## src/rtl/sync_fifo_stream_rd.sv

```systemverilog
// sync_fifo_stream_rd
//   Read-side adapter for the sync FIFO. It pops words from the FIFO read port
//   and presents them on a valid/ready stream master. The FIFO has a 1-cycle
//   registered read latency. A 2-entry local buffer absorbs that latency, so
//   back-to-back transfers run at one word per cycle with registered outputs.
//
// Parameters
//   DATA_WIDTH  width of the FIFO word and of m_data
//   CNT_WIDTH   width of the wrapping xfer_cnt transfer counter
//
// Ports
//   clk         system clock, rising edge
//   rst         asynchronous reset, active-high
//   fifo_empty  FIFO empty flag
//   fifo_data   FIFO data_out, valid the cycle after fifo_rd_en
//   fifo_rd_en  FIFO read request (combinational, held low during reset)
//   m_valid     stream data valid (registered)
//   m_ready     stream sink ready
//   m_data      stream data, head of the local buffer (registered)
//   xfer_cnt    count of completed m_valid && m_ready handshakes (wraps)
module sync_fifo_stream_rd #(
    parameter int unsigned DATA_WIDTH = 8,
    parameter int unsigned CNT_WIDTH  = 16
) (
    input  logic                  clk,
    input  logic                  rst,
    input  logic                  fifo_empty,
    input  logic [DATA_WIDTH-1:0] fifo_data,
    output logic                  fifo_rd_en,
    output logic                  m_valid,
    input  logic                  m_ready,
    output logic [DATA_WIDTH-1:0] m_data,
    output logic [CNT_WIDTH-1:0]  xfer_cnt
);

    logic [DATA_WIDTH-1:0] buf_mem [2];
    logic [1:0]            buf_cnt;
    logic [1:0]            buf_cnt_next;
    logic                  wr_ptr;
    logic                  rd_ptr;
    logic                  rd_ptr_next;
    logic                  inflight;
    logic                  valid_q;
    logic [DATA_WIDTH-1:0] data_q;
    logic [DATA_WIDTH-1:0] head_next;
    logic                  pop;
    logic                  issue;
    logic [2:0]            occ_after_pop;

    always_comb begin
        pop           = valid_q && m_ready;
        // Words held or already requested once this cycle's pop is taken.
        // A new read is allowed only if its word will still find a free slot.
        occ_after_pop = {1'b0, buf_cnt} + {2'b00, inflight} - {2'b00, pop};
        issue         = !rst && !fifo_empty && (occ_after_pop < 3'd2);
        buf_cnt_next  = buf_cnt + {1'b0, inflight} - {1'b0, pop};
        rd_ptr_next   = rd_ptr ^ pop;
        // m_data is kept in its own register, equal to buf_mem[rd_ptr]. When
        // the next head slot is the one being written this edge, forward the
        // incoming FIFO word.
        if (inflight && (wr_ptr == rd_ptr_next)) begin
            head_next = fifo_data;
        end else begin
            head_next = buf_mem[rd_ptr_next];
        end
    end

    always_ff @(posedge clk or posedge rst) begin
        if (rst) begin
            buf_mem[0] <= '0;
            buf_mem[1] <= '0;
            buf_cnt    <= '0;
            wr_ptr     <= 1'b0;
            rd_ptr     <= 1'b0;
            inflight   <= 1'b0;
            valid_q    <= 1'b0;
            data_q     <= '0;
            xfer_cnt   <= '0;
        end else begin
            inflight <= issue;
            if (inflight) begin
                buf_mem[wr_ptr] <= fifo_data;
                wr_ptr          <= ~wr_ptr;
            end
            rd_ptr  <= rd_ptr_next;
            buf_cnt <= buf_cnt_next;
            valid_q <= (buf_cnt_next != 2'd0);
            data_q  <= head_next;
            if (pop) begin
                xfer_cnt <= xfer_cnt + CNT_WIDTH'(1);
            end
        end
    end

    assign fifo_rd_en = issue;
    assign m_valid    = valid_q;
    assign m_data     = data_q;

endmodule

```

## config.mk

```make
export PLATFORM = ihp-sg13g2
export DESIGN_NAME = sync_fifo_stream_rd
export DESIGN_NICKNAME = d
export VERILOG_FILES = /design/src/rtl/sync_fifo_stream_rd.sv
export SDC_FILE = /design/constraint.sdc
export NUM_CORES = 1
export LEC_CHECK = 0
export BUFFER_PORTS_ARGS = -buffer_cell sg13g2_buf_2
export CAP_MARGIN = 5
export CORE_MARGIN = 24
export CORE_UTILIZATION = 35
export CTS_CLUSTER_DIAMETER = 200
export CTS_CLUSTER_SIZE = 6
export DETAILED_ROUTE_END_ITERATION = 16
export GPL_ROUTABILITY_DRIVEN = 0
export GPL_TIMING_DRIVEN = 0
export PLACE_DENSITY = 0.69
export SKIP_CTS_REPAIR_TIMING = 1
export SYNTH_ARGS = -nofsm -noshare
export SYNTH_HDL_FRONTEND = slang
export SYNTH_SLANG_ARGS = --single-unit
```

## constraint.sdc

```tcl
create_clock -name clk -period 1.13 [get_ports clk]
set_input_delay 0.0565 -clock clk [delete_from_list [all_inputs] [get_ports clk]]
set_output_delay 0.0565 -clock clk [all_outputs]
set_load 0.005 [all_outputs]
```

; Yosys cells after proc, flatten, opt, wreduce, memory -nomap -nowiden
; Index checks and enable logic that the tools add are counted.
[word_totals]
ff_bits = 46
inputBits = 12
[op_classes]
n_addsub = 5
order_cmp = 4
eq_ne = 1
n_mux = 7
n_bitwise = 4
n_reduce_logical = 8
[op_table]
columns = cell, count
row1 = 8-bit 2-to-1 mux, 5
row2 = "16-bit by 1-bit adder with 16-bit output, second input constant", 1
row3 = 16-bit bitwise mux, 1
row4 = 8-bit demux with 1-bit select, 1
row5 = 1-bit logical AND, 5
row6 = "2-bit greater-or-equal comparator, second input constant", 2
row7 = 1-bit NOT with 2-bit output, 2
row8 = 2-bit by 1-bit adder with 3-bit output, 1
row9 = "3-bit by 2-bit < comparator with 1-bit output, second input constant", 1
row10 = 3-bit by 1-bit subtractor with 3-bit output, 1
row11 = 2-bit by 1-bit adder with 2-bit output, 1
row12 = 1-bit logical NOT, 2
row13 = "2-bit by 1-bit < comparator with 1-bit output, second input constant", 1
row14 = 2-bit nonzero test, 1
row15 = 2-bit by 1-bit subtractor with 2-bit output, 1
row16 = 1-bit == test, 1
row17 = 1-bit NOT, 1
row18 = 1-bit XOR, 1

; Logic depth before layout (Yosys ltp)
; Gate-level depths: netlist (run 1).
[logic_depth]
depth_word = 7
mapped_depth = 7
mapped_depth_nobuf = 4

; Least setup slack after synthesis (run 1)
; No wires, ideal clock.
[synth_timing]
kind = register -> register
startpoint = register valid_q, in the netlist m_valid
endpoint = register data_q[2], in the netlist m_data[2]
setup_time_ps = 122
t_arrival_ps = 959
required_time_ps = 1008
path_slack_ps = 50
path_stages_with_launch = 7
period_less_slack_ps = 1080
path_cell_list = dfrbpq_1 nand2_2 xor2_1 buf_4 mux2_1 buf_4 mux2_1
[synth_via]
elab_chain_len = 7
elab_cells_between_ends = 9
classes_between = eq/ne: 1 / mux: 4 / bitwise: 2 / reduce/logical: 2
[synth_rtl]
columns = element, line_no
row1 = "start, declared", 43  ; logic valid_q;
row2 = "start signal, assigned", 87  ; valid_q <= (buf_cnt_next != 2'd0);
row3 = 1-bit logical AND *, 51  ; pop = valid_q && m_ready;
row4 = 1-bit XOR *, 57  ; rd_ptr_next = rd_ptr ^ pop;
row5 = 1-bit NOT with 2-bit output (implied by the code), 64  ; head_next = buf_mem[rd_ptr_next];
row6 = 8-bit 2-to-1 mux (implied by the code) (3 in a row), 64
row7 = 8-bit 2-to-1 mux *, 61  ; if (inflight && (wr_ptr == rd_ptr_next)) begin
row8 = net head_next[2], 45  ; logic [DATA_WIDTH-1:0] head_next;
row9 = "end signal, assigned", 88  ; data_q <= head_next;
row10 = "end, declared", 44  ; logic [DATA_WIDTH-1:0] data_q;
; Mark *: on every way through the listed nets, which the timed path passes. The rest lies on a longest branch. The select of a mux whose other input is x is not followed.
; A chain may end at the register's enable or synchronous reset.

; Final worst setup path (run 1)
[layout_timing]
startpoint = register valid_q, in the netlist m_valid
endpoint = register data_q[3], in the netlist m_data[3]
; The elaborated chain is that of the path after synthesis.

==> flow_summary.json, run 1 <==
{
  "tritoncts": "done",
  "timing.max_slew.rel_slack": 0.905,
  "final_layout_size_suffix_gt1_frac": 0.293,
  "avgRoutedWirePerCell_um": 27.4,
  "grt_max_degree": 9,
  "floorplan.initialDensity": 0.362,
  "via_count_normalized_by_instance_count": 5.60,
  "synthXorXnorAreaFrac": 0.0851,
  "grt_pass1_vias": 1363,
  "final-max-slew-violation-count": 0,
  "max-vdd-ir-drop_v": 0.00979,
  "chipHeight_um": 149,
  "route.antenna.remaining_nets": 0,
  "yosysWarnings": 1,
  "startpoint_type": "register",
  "yosysUniqueCellTypes": 24,
  "wl_mm": 6.16,
  "largest_family_of_logic_cells_by_synthesized_area": "multiplexers",
  "final_min_period_over_clock_period": 0.997,
  "drt_pass1_iterations": 3,
  "clk_pin_slew_ps": 50,
  "final_hold_viol_count": 0,
  "grt.total_usage": 0.0387,
  "kind_of_critical_path": "register to register",
  "die_w_um": 149,
  "antenna_violations_before_repair": 0,
  "total_core_area_um2": 9910,
  "nets": 237,
  "synth_compound_gate_area_share": 0.0132,
  "placement.cell_area_um2": 4010,
  "maximum_level_of_the_cts_h_tree": 3,
  "ys_seq_elements": 46,
  "cts-root-buf": "buf_4",
  "setup_violations": 0,
  "layout-area-overhead-vs-synth_pct": 23.2,
  "syn-instance-count": 148,
  "number_of_primary_i_o_pins": 38,
  "tightest_slew_ps": 239,
  "power_per_cell_area_nw_per_um2": 1250,
  "synth_sequential_area_ratio": 0.629,
  "critPathCaptureType": "register",
  "worst-endpoint-required_ps": 1240,
  "grt_setup_unrepaired": "true",
  "synth_area_per_cell_um2": 24.2,
  "worst_skew_pair_later_pin_latency_ps": 230,
  "finish.instance_area_um2": 4410,
  "tritoncts.num_buffers": 9,
  "synth.mux.area_fraction": 0.157,
  "power_leakage_nw": 372,
  "grt_pass1_wl_mm": 9.25,
  "fin_skew_ps": 3.67,
  "clock.fmax_ghz": 0.888,
  "arrival_ps": 1240,
  "layout_min_cycle_time_ps": 1130,
  "dr.first_iter.drc_count": 85,
  "dpl.hpwl_mm": 4.35,
  "yosys.area_share.simple": 0.0887,
  "max_cap_violations": 0,
  "fin_util": 0.445,
  "postSynthNetCount": 160,
  "via_count": 1261,
  "floorplan.die_area_um2": 22200,
  "post_synth_instance_area_um2": 3580,
  "drv_fanout": 0,
  "ctsLongestPathBuffers": 2,
  "num_antenna_cells": 0,
  "hold_path_class": "input pin to register",
  "tapCellCount": 0,
  "row_count": 26,
  "report.power.total_w": 0.00551,
  "grt_overflow": 0,
  "worstPathMaxFanout": 8,
  "outcome": "complete, no violations",
  "drt_drc_violations_left": 0,
  "worst_hold_slack_ps": 30.1,
  "port-buffer-count": 37,
  "number_of_sinks_handled_by_clock_tree_synthesis": 46
}
==> layout by cell type (no fill, tap or decap), types with 2 or more instances in the layout <==
cell type and count:
buf_4 15, nand3_1 6, o21ai_1 3, inv_1 7, nand4_1 4, dfrbpq_1 42, xor2_1 6, buf_1 23
buf_2 39, nor3_1 3, nor2_1 4, xnor2_1 15, dfrbpq_2 4, nor3_2 2, buf_8 3, mux2_1 31
or3_1 2, nand2_1 6
==> power breakdown <==
group          switching [W]  total, W  internal, W
clock network       0.000340  0.000638     0.000298
logic               0.000525   0.00154      0.00101
registers           0.000237   0.00333      0.00310
total                0.00110   0.00551      0.00441
==> registers in the layout, indices dropped and copies added, names as in the netlist <==
register	cells
buf_mem	16
xfer_cnt	16
m_data	8
buf_cnt	2
inflight	1
m_valid	1
rd_ptr	1
wr_ptr	1
==> metal layers <==
layer / routed length, um / GRT usage / vias up
Metal1: - / - / 699
Metal2: 3510 / 0.0976 / 558
Metal3: 2620 / 0.0607 / 4
Metal4: 28 / 0.000838 / 0
Metal5: 0 / 0 / -
==> through the flow <==
stage                     setup TNS, ps  instances  worst slack (ps)
after detailed placement          -2370        198              -360
after global placement           -14780        185              -320
final                                 0        225              3.55
after CTS                         -2680        209              -383
after floorplan                       0        148              49.5
after global routing               -411        225             -68.4
==> critical path, stage by stage, from the launching register on <==
cell and delay [ps]:
dfrbpq_2 200, nand2_2 60, buf_8 80, xor2_1 80, buf_4 110, buf_16 70
mux2_1 170, buf_8 90, mux2_1 130
==> cell usage after synthesis <==
master | number | share of area
a21oi_1 | 1 | 0.0025
a22oi_1 | 1 | 0.0030
and2_1 | 1 | 0.0025
and3_1 | 1 | 0.0035
and4_1 | 1 | 0.0041
buf_1 | 1 | 0.0020
buf_2 | 2 | 0.0051
buf_4 | 3 | 0.012
dfrbpq_1 | 46 | 0.63
inv_1 | 5 | 0.0076
mux2_1 | 31 | 0.16
nand2_1 | 6 | 0.012
nand2_2 | 1 | 0.0030
nand3_1 | 6 | 0.015
nand4_1 | 4 | 0.012
nor2_1 | 4 | 0.0081
nor2b_1 | 1 | 0.0025
nor3_1 | 5 | 0.013
nor4_1 | 1 | 0.0030
o21ai_1 | 3 | 0.0076
or2_1 | 1 | 0.0025
or3_1 | 2 | 0.0071
xnor2_1 | 15 | 0.061
xor2_1 | 6 | 0.024
==> cells by family after synthesis <==
family,count (synthesis)
xor+xnor,21
simple gates,34
buf+inv,11
flops,46
mux,31
compound gates,5
==> worst paths after layout <==
check,start,endpoint,slack [ps],cells after the start
max,m_valid,m_data[3],4,8
min,fifo_empty,inflight,30,3
max reg2reg,m_valid,m_data[3],4,8
min reg2reg,xfer_cnt[15],xfer_cnt[15],280,1
max in group asynchronous,rst,buf_mem[10],600,4
min in group asynchronous,rst,wr_ptr,200,3
==> area by class of cell <==
| type | count | area (um^2) |
|---|---|---|
| buffer | 6 | 85.3 |
| fill | 579 | 5500 |
| timing repair buffer | 66 | 639 |
| clock buffer | 9 | 131 |
| clock inverter | 2 | 10.9 |
| sequential | 46 | 2260 |
| multi-input combinational | 91 | 1260 |
| inverter | 5 | 27.2 |
No activity file was read; power rests on OpenSTA's default activity.
==> inputs of run 2 (changes only) <==
--- a/config.mk
+++ b/config.mk
@@ -5,16 +5,17 @@
 export SDC_FILE = /design/constraint.sdc
 export NUM_CORES = 1
 export LEC_CHECK = 0
-export BUFFER_PORTS_ARGS = -buffer_cell sg13g2_buf_2
 export CAP_MARGIN = 5
+export CORE_ASPECT_RATIO = 0.7
 export CORE_MARGIN = 24
 export CORE_UTILIZATION = 35
 export CTS_CLUSTER_DIAMETER = 200
 export CTS_CLUSTER_SIZE = 6
 export DETAILED_ROUTE_END_ITERATION = 16
+export DONT_BUFFER_PORTS = 1
 export GPL_ROUTABILITY_DRIVEN = 0
 export GPL_TIMING_DRIVEN = 0
-export PLACE_DENSITY = 0.69
+export PLACE_DENSITY = 0.65
 export SKIP_CTS_REPAIR_TIMING = 1
 export SYNTH_ARGS = -nofsm -noshare
 export SYNTH_HDL_FRONTEND = slang
==> run 2 against run 1 <==
Against the previous run:
- the flow now finishes with violations (negative setup slack)
- combinational power fell by 16%
- total power fell by 3.1%
- count of clock-buffer cells in the layout did not move
- sequential power rose by 2%
- final area fell by 5.0%
- first-iteration DRC count fell by 11%
- sequential cell count did not move
- register-to-register slack got worse by 50 ps
- global-route usage fell by 0.070 points
- largest cell class unchanged
==> flow_summary.json, run 2 (synthesis gave the netlist of run 1 again) <==
{
  "antenna_violations_before_repair": 0,
  "finalWorstSetupSlack_ps": -47.8,
  "drv_fanout": 0,
  "final_hold_viol_count": 0,
  "number_of_primary_i_o_pins": 38,
  "grt_max_degree": 9,
  "tritoncts": "done",
  "final_layout_size_suffix_gt1_frac": 0.119,
  "wl_mm": 6.30,
  "critPathCaptureType": "register",
  "max-vdd-ir-drop_v": 0.00948,
  "chipHeight_um": 133,
  "drt_pass1_iterations": 4,
  "worst_hold_slack_ps": 20.0,
  "route.antenna.remaining_nets": 0,
  "fin_util": 0.438,
  "fill_cells": 553,
  "critical_path.reg2reg.endpoint": "m_data[7]",
  "drt_drc_violations_left": 0,
  "grt_overflow": 0,
  "ctsLongestPathBuffers": 2,
  "dr.first_iter.drc_count": 76,
  "num_antenna_cells": 0,
  "mostFrequentLayoutCell": "dfrbpq_1",
  "die_w_um": 169,
  "power_per_cell_area_nw_per_um2": 1270,
  "startpoint_type": "register",
  "kind_of_critical_path": "register to register",
  "final_min_period_over_clock_period": 1.04,
  "max_cap_violations": 0,
  "grt_setup_unrepaired": "true",
  "clock.fmax_ghz": 0.849,
  "number_of_sinks_handled_by_clock_tree_synthesis": 46,
  "avgRoutedWirePerCell_um": 32.5,
  "final-max-slew-violation-count": 0,
  "worstPathMaxFanout": 6,
  "grt_pass1_wl_mm": 8.99,
  "clk_pin_slew_ps": 40,
  "layout-area-overhead-vs-synth_pct": 17.0,
  "via_count": 1177,
  "timing.max_slew.rel_slack": 0.907,
  "arrival_ps": 1290,
  "floorplan.die_area_um2": 22400,
  "cts-root-buf": "buf_4",
  "outcome": "complete, but fails checks",
  "hold_path_class": "input pin to async pin",
  "finish.instance_area_um2": 4190,
  "grt_pass1_vias": 1171,
  "floorplan.initialDensity": 0.375,
  "power_leakage_nw": 364,
  "fin_skew_ps": 3.46,
  "placement.cell_area_um2": 3670,
  "mostFrequentLayoutCells": "dfrbpq_1, mux2_1, buf_1, xnor2_1, dlygate4sd3_1",
  "dpl.hpwl_mm": 4.80,
  "worst-endpoint-required_ps": 1240,
  "via_count_normalized_by_instance_count": 6.07,
  "nets": 206,
  "total_core_area_um2": 9560,
  "tapCellCount": 0,
  "grt.total_usage": 0.0380,
  "rr_startpoint": "m_valid",
  "r2r_slack_ps": -50,
  "tightest_slew_ps": 234,
  "tritoncts.num_buffers": 9,
  "worstSetupEndpoint": "m_data[7]",
  "r2r_cells": 8,
  "violations": "negative setup slack",
  "worst_skew_pair_later_pin_latency_ps": 230,
  "setup_violations": 6,
  "port-buffer-count": 0,
  "layout_min_cycle_time_ps": 1180,
  "cp-startpoint": "m_valid",
  "maximum_level_of_the_cts_h_tree": 3,
  "row_count": 21
}
==> run 2: cell count changes in the layout (fill, tap and decap cells not counted), moves of 2 or more <==
cell,delta
buf_4,-4
buf_1,-5
nor3_1,+2
dlygate4sd3_1,+12
buf_2,-35
dfrbpq_2,-3
nor3_2,-2
dfrbpq_1,+3
==> run 2: final cells by class <==
class | count | area (um^2) | share of cell area
plain buffers | 6 | 78.0 | 0.0186
clock buffers | 9 | 131 | 0.0312
clock inverters | 2 | 10.9 | 0.00260
inverters | 5 | 27.2 | 0.00650
multi-input cells | 91 | 1230 | 0.294
flip-flops and latches | 46 | 2260 | 0.538
repair buffers | 35 | 454 | 0.108
==> run 2: worst max-delay path, cell delays in order (launching register included) <==
cell and delay, ps:
dfrbpq_2 230, nand2_2 80, buf_8 90, xor2_1 80, buf_4 120, buf_16 70, mux2_1 160, buf_8 100
mux2_1 130
==> run 2: routing by layer <==
layer | vias up | GRT usage | routed length [um]
Metal2 | 533 | 0.0868 | 3280
Metal3 | 6 | 0.0673 | 3000
Metal4 | 0 | 0 | 18
Metal5 | - | 0 | 0
Metal1 | 638 | - | -
==> run 2: worst min path at each step <==
stage / slack, ps / end
finish: 20 / xfer_cnt[9]
global route: 20 / xfer_cnt[9]
CTS: -60 / xfer_cnt[0]
detailed placement: 190 / xfer_cnt[0]
global placement: 190 / xfer_cnt[1]
floorplan: 180 / xfer_cnt[1]
==> run 2: metrics by stage <==
step / total power, W / setup WS, ps / std cells / TNS (ps)
2_1_floorplan: 0.00417 / 49.5 / 148 / 0
5_1_grt: 0.00561 / -112 / 194 / -992
3_3_place_gp: 0.00437 / -172 / 148 / -8290
3_5_place_dp: 0.00449 / -412 / 160 / -3600
6_report: 0.00534 / -47.8 / 194 / -233
4_1_cts: 0.00513 / -435 / 171 / -3900
==> run 2: report_power, final <==
part	internal, W	switching [W]
clock	0.000298	0.000331
sequential	0.00309	0.000323
combinational	0.000878	0.000418
total	0.00426	0.00107
==> inputs of run 3 (changes only) <==
--- a/config.mk
+++ b/config.mk
@@ -5,6 +5,7 @@
 export SDC_FILE = /design/constraint.sdc
 export NUM_CORES = 1
 export LEC_CHECK = 0
+export ABC_AREA = 1
 export CAP_MARGIN = 5
 export CORE_ASPECT_RATIO = 0.7
 export CORE_MARGIN = 24
@@ -17,6 +18,7 @@
 export GPL_TIMING_DRIVEN = 0
 export PLACE_DENSITY = 0.65
 export SKIP_CTS_REPAIR_TIMING = 1
+export SKIP_LAST_GASP = 1
 export SYNTH_ARGS = -nofsm -noshare
 export SYNTH_HDL_FRONTEND = slang
 export SYNTH_SLANG_ARGS = --single-unit
==> run 3 against run 2 <==
Against the previous run:
- the run still ends with negative setup slack unresolved
- combinational power increased by 4%
- hold slack improved by 84 ps
- maximum frequency decreased by 4.2%
- synthesized area increased by 2.7%
- sequential cell count unchanged
- first-iteration DRC count increased by 12%
- largest cell class unchanged
- global-route usage increased by 0.061 points
==> flow_summary.json, run 3 <==
{
  "yosysWarnings": 1,
  "dpl.hpwl_mm": 4.95,
  "post_synth_main_area_contributors": "dfrbpq_1, o21ai_1, xnor2_1",
  "floorplan.die_area_um2": 22800,
  "synth_sequential_area_ratio": 0.612,
  "violations": "negative setup slack",
  "layout_min_cycle_time_ps": 1230,
  "synth.mux.area_fraction": 0,
  "tightest_slew_ps": 242,
  "maximum_level_of_the_cts_h_tree": 3,
  "outcome": "complete, but fails checks",
  "finish.instance_area_um2": 4390,
  "fin_skew_ps": 7.89,
  "yosys.area_share.simple": 0.158,
  "synth_area_per_cell_um2": 18.5,
  "tritoncts": "done",
  "cts-root-buf": "buf_4",
  "hold_path_class": "input pin to async pin",
  "via_count": 1461,
  "synth.cells.most_frequent": "dfrbpq_1, nand2_1, o21ai_1, inv_1, xnor2_1",
  "post_synth_instance_area_um2": 3680,
  "synth_top_flop_cell": "dfrbpq_1",
  "yosysUniqueCellTypes": 22,
  "timing.max_slew.rel_slack": 0.903,
  "grt_setup_unrepaired": "true",
  "clock.fmax_ghz": 0.814,
  "max-vdd-ir-drop_v": 0.0101,
  "antenna_violations_before_repair": 0,
  "tapCellCount": 0,
  "max_cap_violations": 0,
  "worst-endpoint-required_ps": 1240,
  "power_per_cell_area_nw_per_um2": 1220,
  "avgRoutedWirePerCell_um": 26.5,
  "floorplan.initialDensity": 0.361,
  "synthXorXnorAreaFrac": 0.0789,
  "tritoncts.num_buffers": 9,
  "worstPathMaxFanout": 5,
  "total_core_area_um2": 10200,
  "drt_drc_violations_left": 0,
  "drv_fanout": 0,
  "library_cell_with_the_highest_instance_count_after_synthesis": "dfrbpq_1",
  "grt.total_usage": 0.0386,
  "mostFrequentLayoutCell": "dfrbpq_1",
  "die_w_um": 171,
  "mostFrequentLayoutCells": "dfrbpq_1, buf_1, o21ai_1, nand2_1, inv_1",
  "number_of_primary_i_o_pins": 38,
  "nets": 263,
  "grt_pass1_vias": 1462,
  "grt_overflow": 0,
  "clk_pin_slew_ps": 50,
  "placement.cell_area_um2": 3780,
  "power_leakage_nw": 388,
  "drt_pass1_iterations": 4,
  "final_min_period_over_clock_period": 1.09,
  "num_antenna_cells": 0,
  "grt_max_degree": 9,
  "finalWorstSetupSlack_ps": -98.9,
  "setup_violations": 6,
  "critPathCaptureType": "register",
  "final_hold_viol_count": 0,
  "arrival_ps": 1340,
  "final_layout_size_suffix_gt1_frac": 0.187,
  "ys_seq_elements": 46,
  "number_of_sinks_handled_by_clock_tree_synthesis": 46,
  "postSynthNetCount": 211,
  "layout-area-overhead-vs-synth_pct": 19.4,
  "route.antenna.remaining_nets": 0,
  "wl_mm": 6.65,
  "report.power.total_w": 0.00537,
  "via_count_normalized_by_instance_count": 5.82,
  "startpoint_type": "register",
  "largest_family_of_logic_cells_by_synthesized_area": "simple AND/OR/NAND/NOR gates",
  "grt_pass1_wl_mm": 9.55,
  "final-max-slew-violation-count": 0,
  "row_count": 22,
  "kind_of_critical_path": "register to register",
  "worst_skew_pair_later_pin_latency_ps": 230,
  "port-buffer-count": 0,
  "chipHeight_um": 134,
  "syn-instance-count": 199,
  "ctsLongestPathBuffers": 2,
  "synth_top_area_cell": "dfrbpq_1",
  "dr.first_iter.drc_count": 85,
  "synth_compound_gate_area_share": 0.0937,
  "fill_cells": 606,
  "synth_largest_type_area_fraction": 0.612
}
## run 3: cell types whose count changed in the layout (fill, tap and decap cells not counted), sizes merged, moves of 3 or more
cell    change
a21oi       +9
buf         +7
inv        +17
mux2       -31
nand2      +21
nand2b      +9
nor2       +10
nor2b       +3
o21ai      +22
## run 3: per-layer routing
layer,GRT usage,routed length (um),up-vias
Metal4,0,33,0
Metal1,-,-,780
Metal5,0,0,-
Metal2,0.0875,3410,668
Metal3,0.0688,3210,13
## run 3: kinds of logic after synthesis
logic type,after synthesis
AOI/OAI and AO/OA,36
buffers and inverters,27
and+or+nand+nor,70
xor gates and xnor gates,20
DFF,46
## run 3: worst paths after layout
| kind | start | to | slack [ps] | cells after the start |
|---|---|---|---|---|
| max in group asynchronous | rst | xfer_cnt[2] | 650 | 3 |
| min reg2reg | wr_ptr | wr_ptr | 290 | 1 |
| min in group clk | m_ready | xfer_cnt[0] | 160 | 4 |
| max reg2reg | xfer_cnt[2] | xfer_cnt[15] | -100 | 8 |
| max | xfer_cnt[2] | xfer_cnt[15] | -100 | 8 |
| min | rst | xfer_cnt[10] | 100 | 2 |
## run 3: critical path, cell delays in order (launching register included)
cell and delay (ps):
dfrbpq_2 230, nand2_2 70, nor2b_2 60, nand4_1 200
nor3_2 180, nand3_1 160, nor3_2 140, nor2b_1 50
nor2_1 40
## run 3: cell type report
type                       count  area [um^2]  share of cell area
sequential                    46         2260               0.515
multi-input combinational    126         1280               0.292
timing repair buffer          41          481               0.109
inverter                      22          132              0.0302
clock buffer                   9          131              0.0297
buffer                         5         90.7              0.0207
clock inverter                 2         10.9             0.00248
## run 3: power breakdown
part | internal, W | switching, W
clock network | 0.000298 | 0.000343
logic | 0.000713 | 0.000639
registers | 0.00309 | 0.000281
## run 3: metrics by stage
stage	cells	setup TNS (ps)	hold WS (ps)	setup slack, ps	util
3_5_place_dp	213	-3450	154	-318	0.371
4_1_cts	224	-3900	-93.1	-331	0.385
2_1_floorplan	199	-14.6	129	-7.30	-
5_1_grt	251	-1310	109	-192	0.432
6_report	251	-254	104	-98.9	0.432
3_3_place_gp	199	-14400	154	-305	0.361
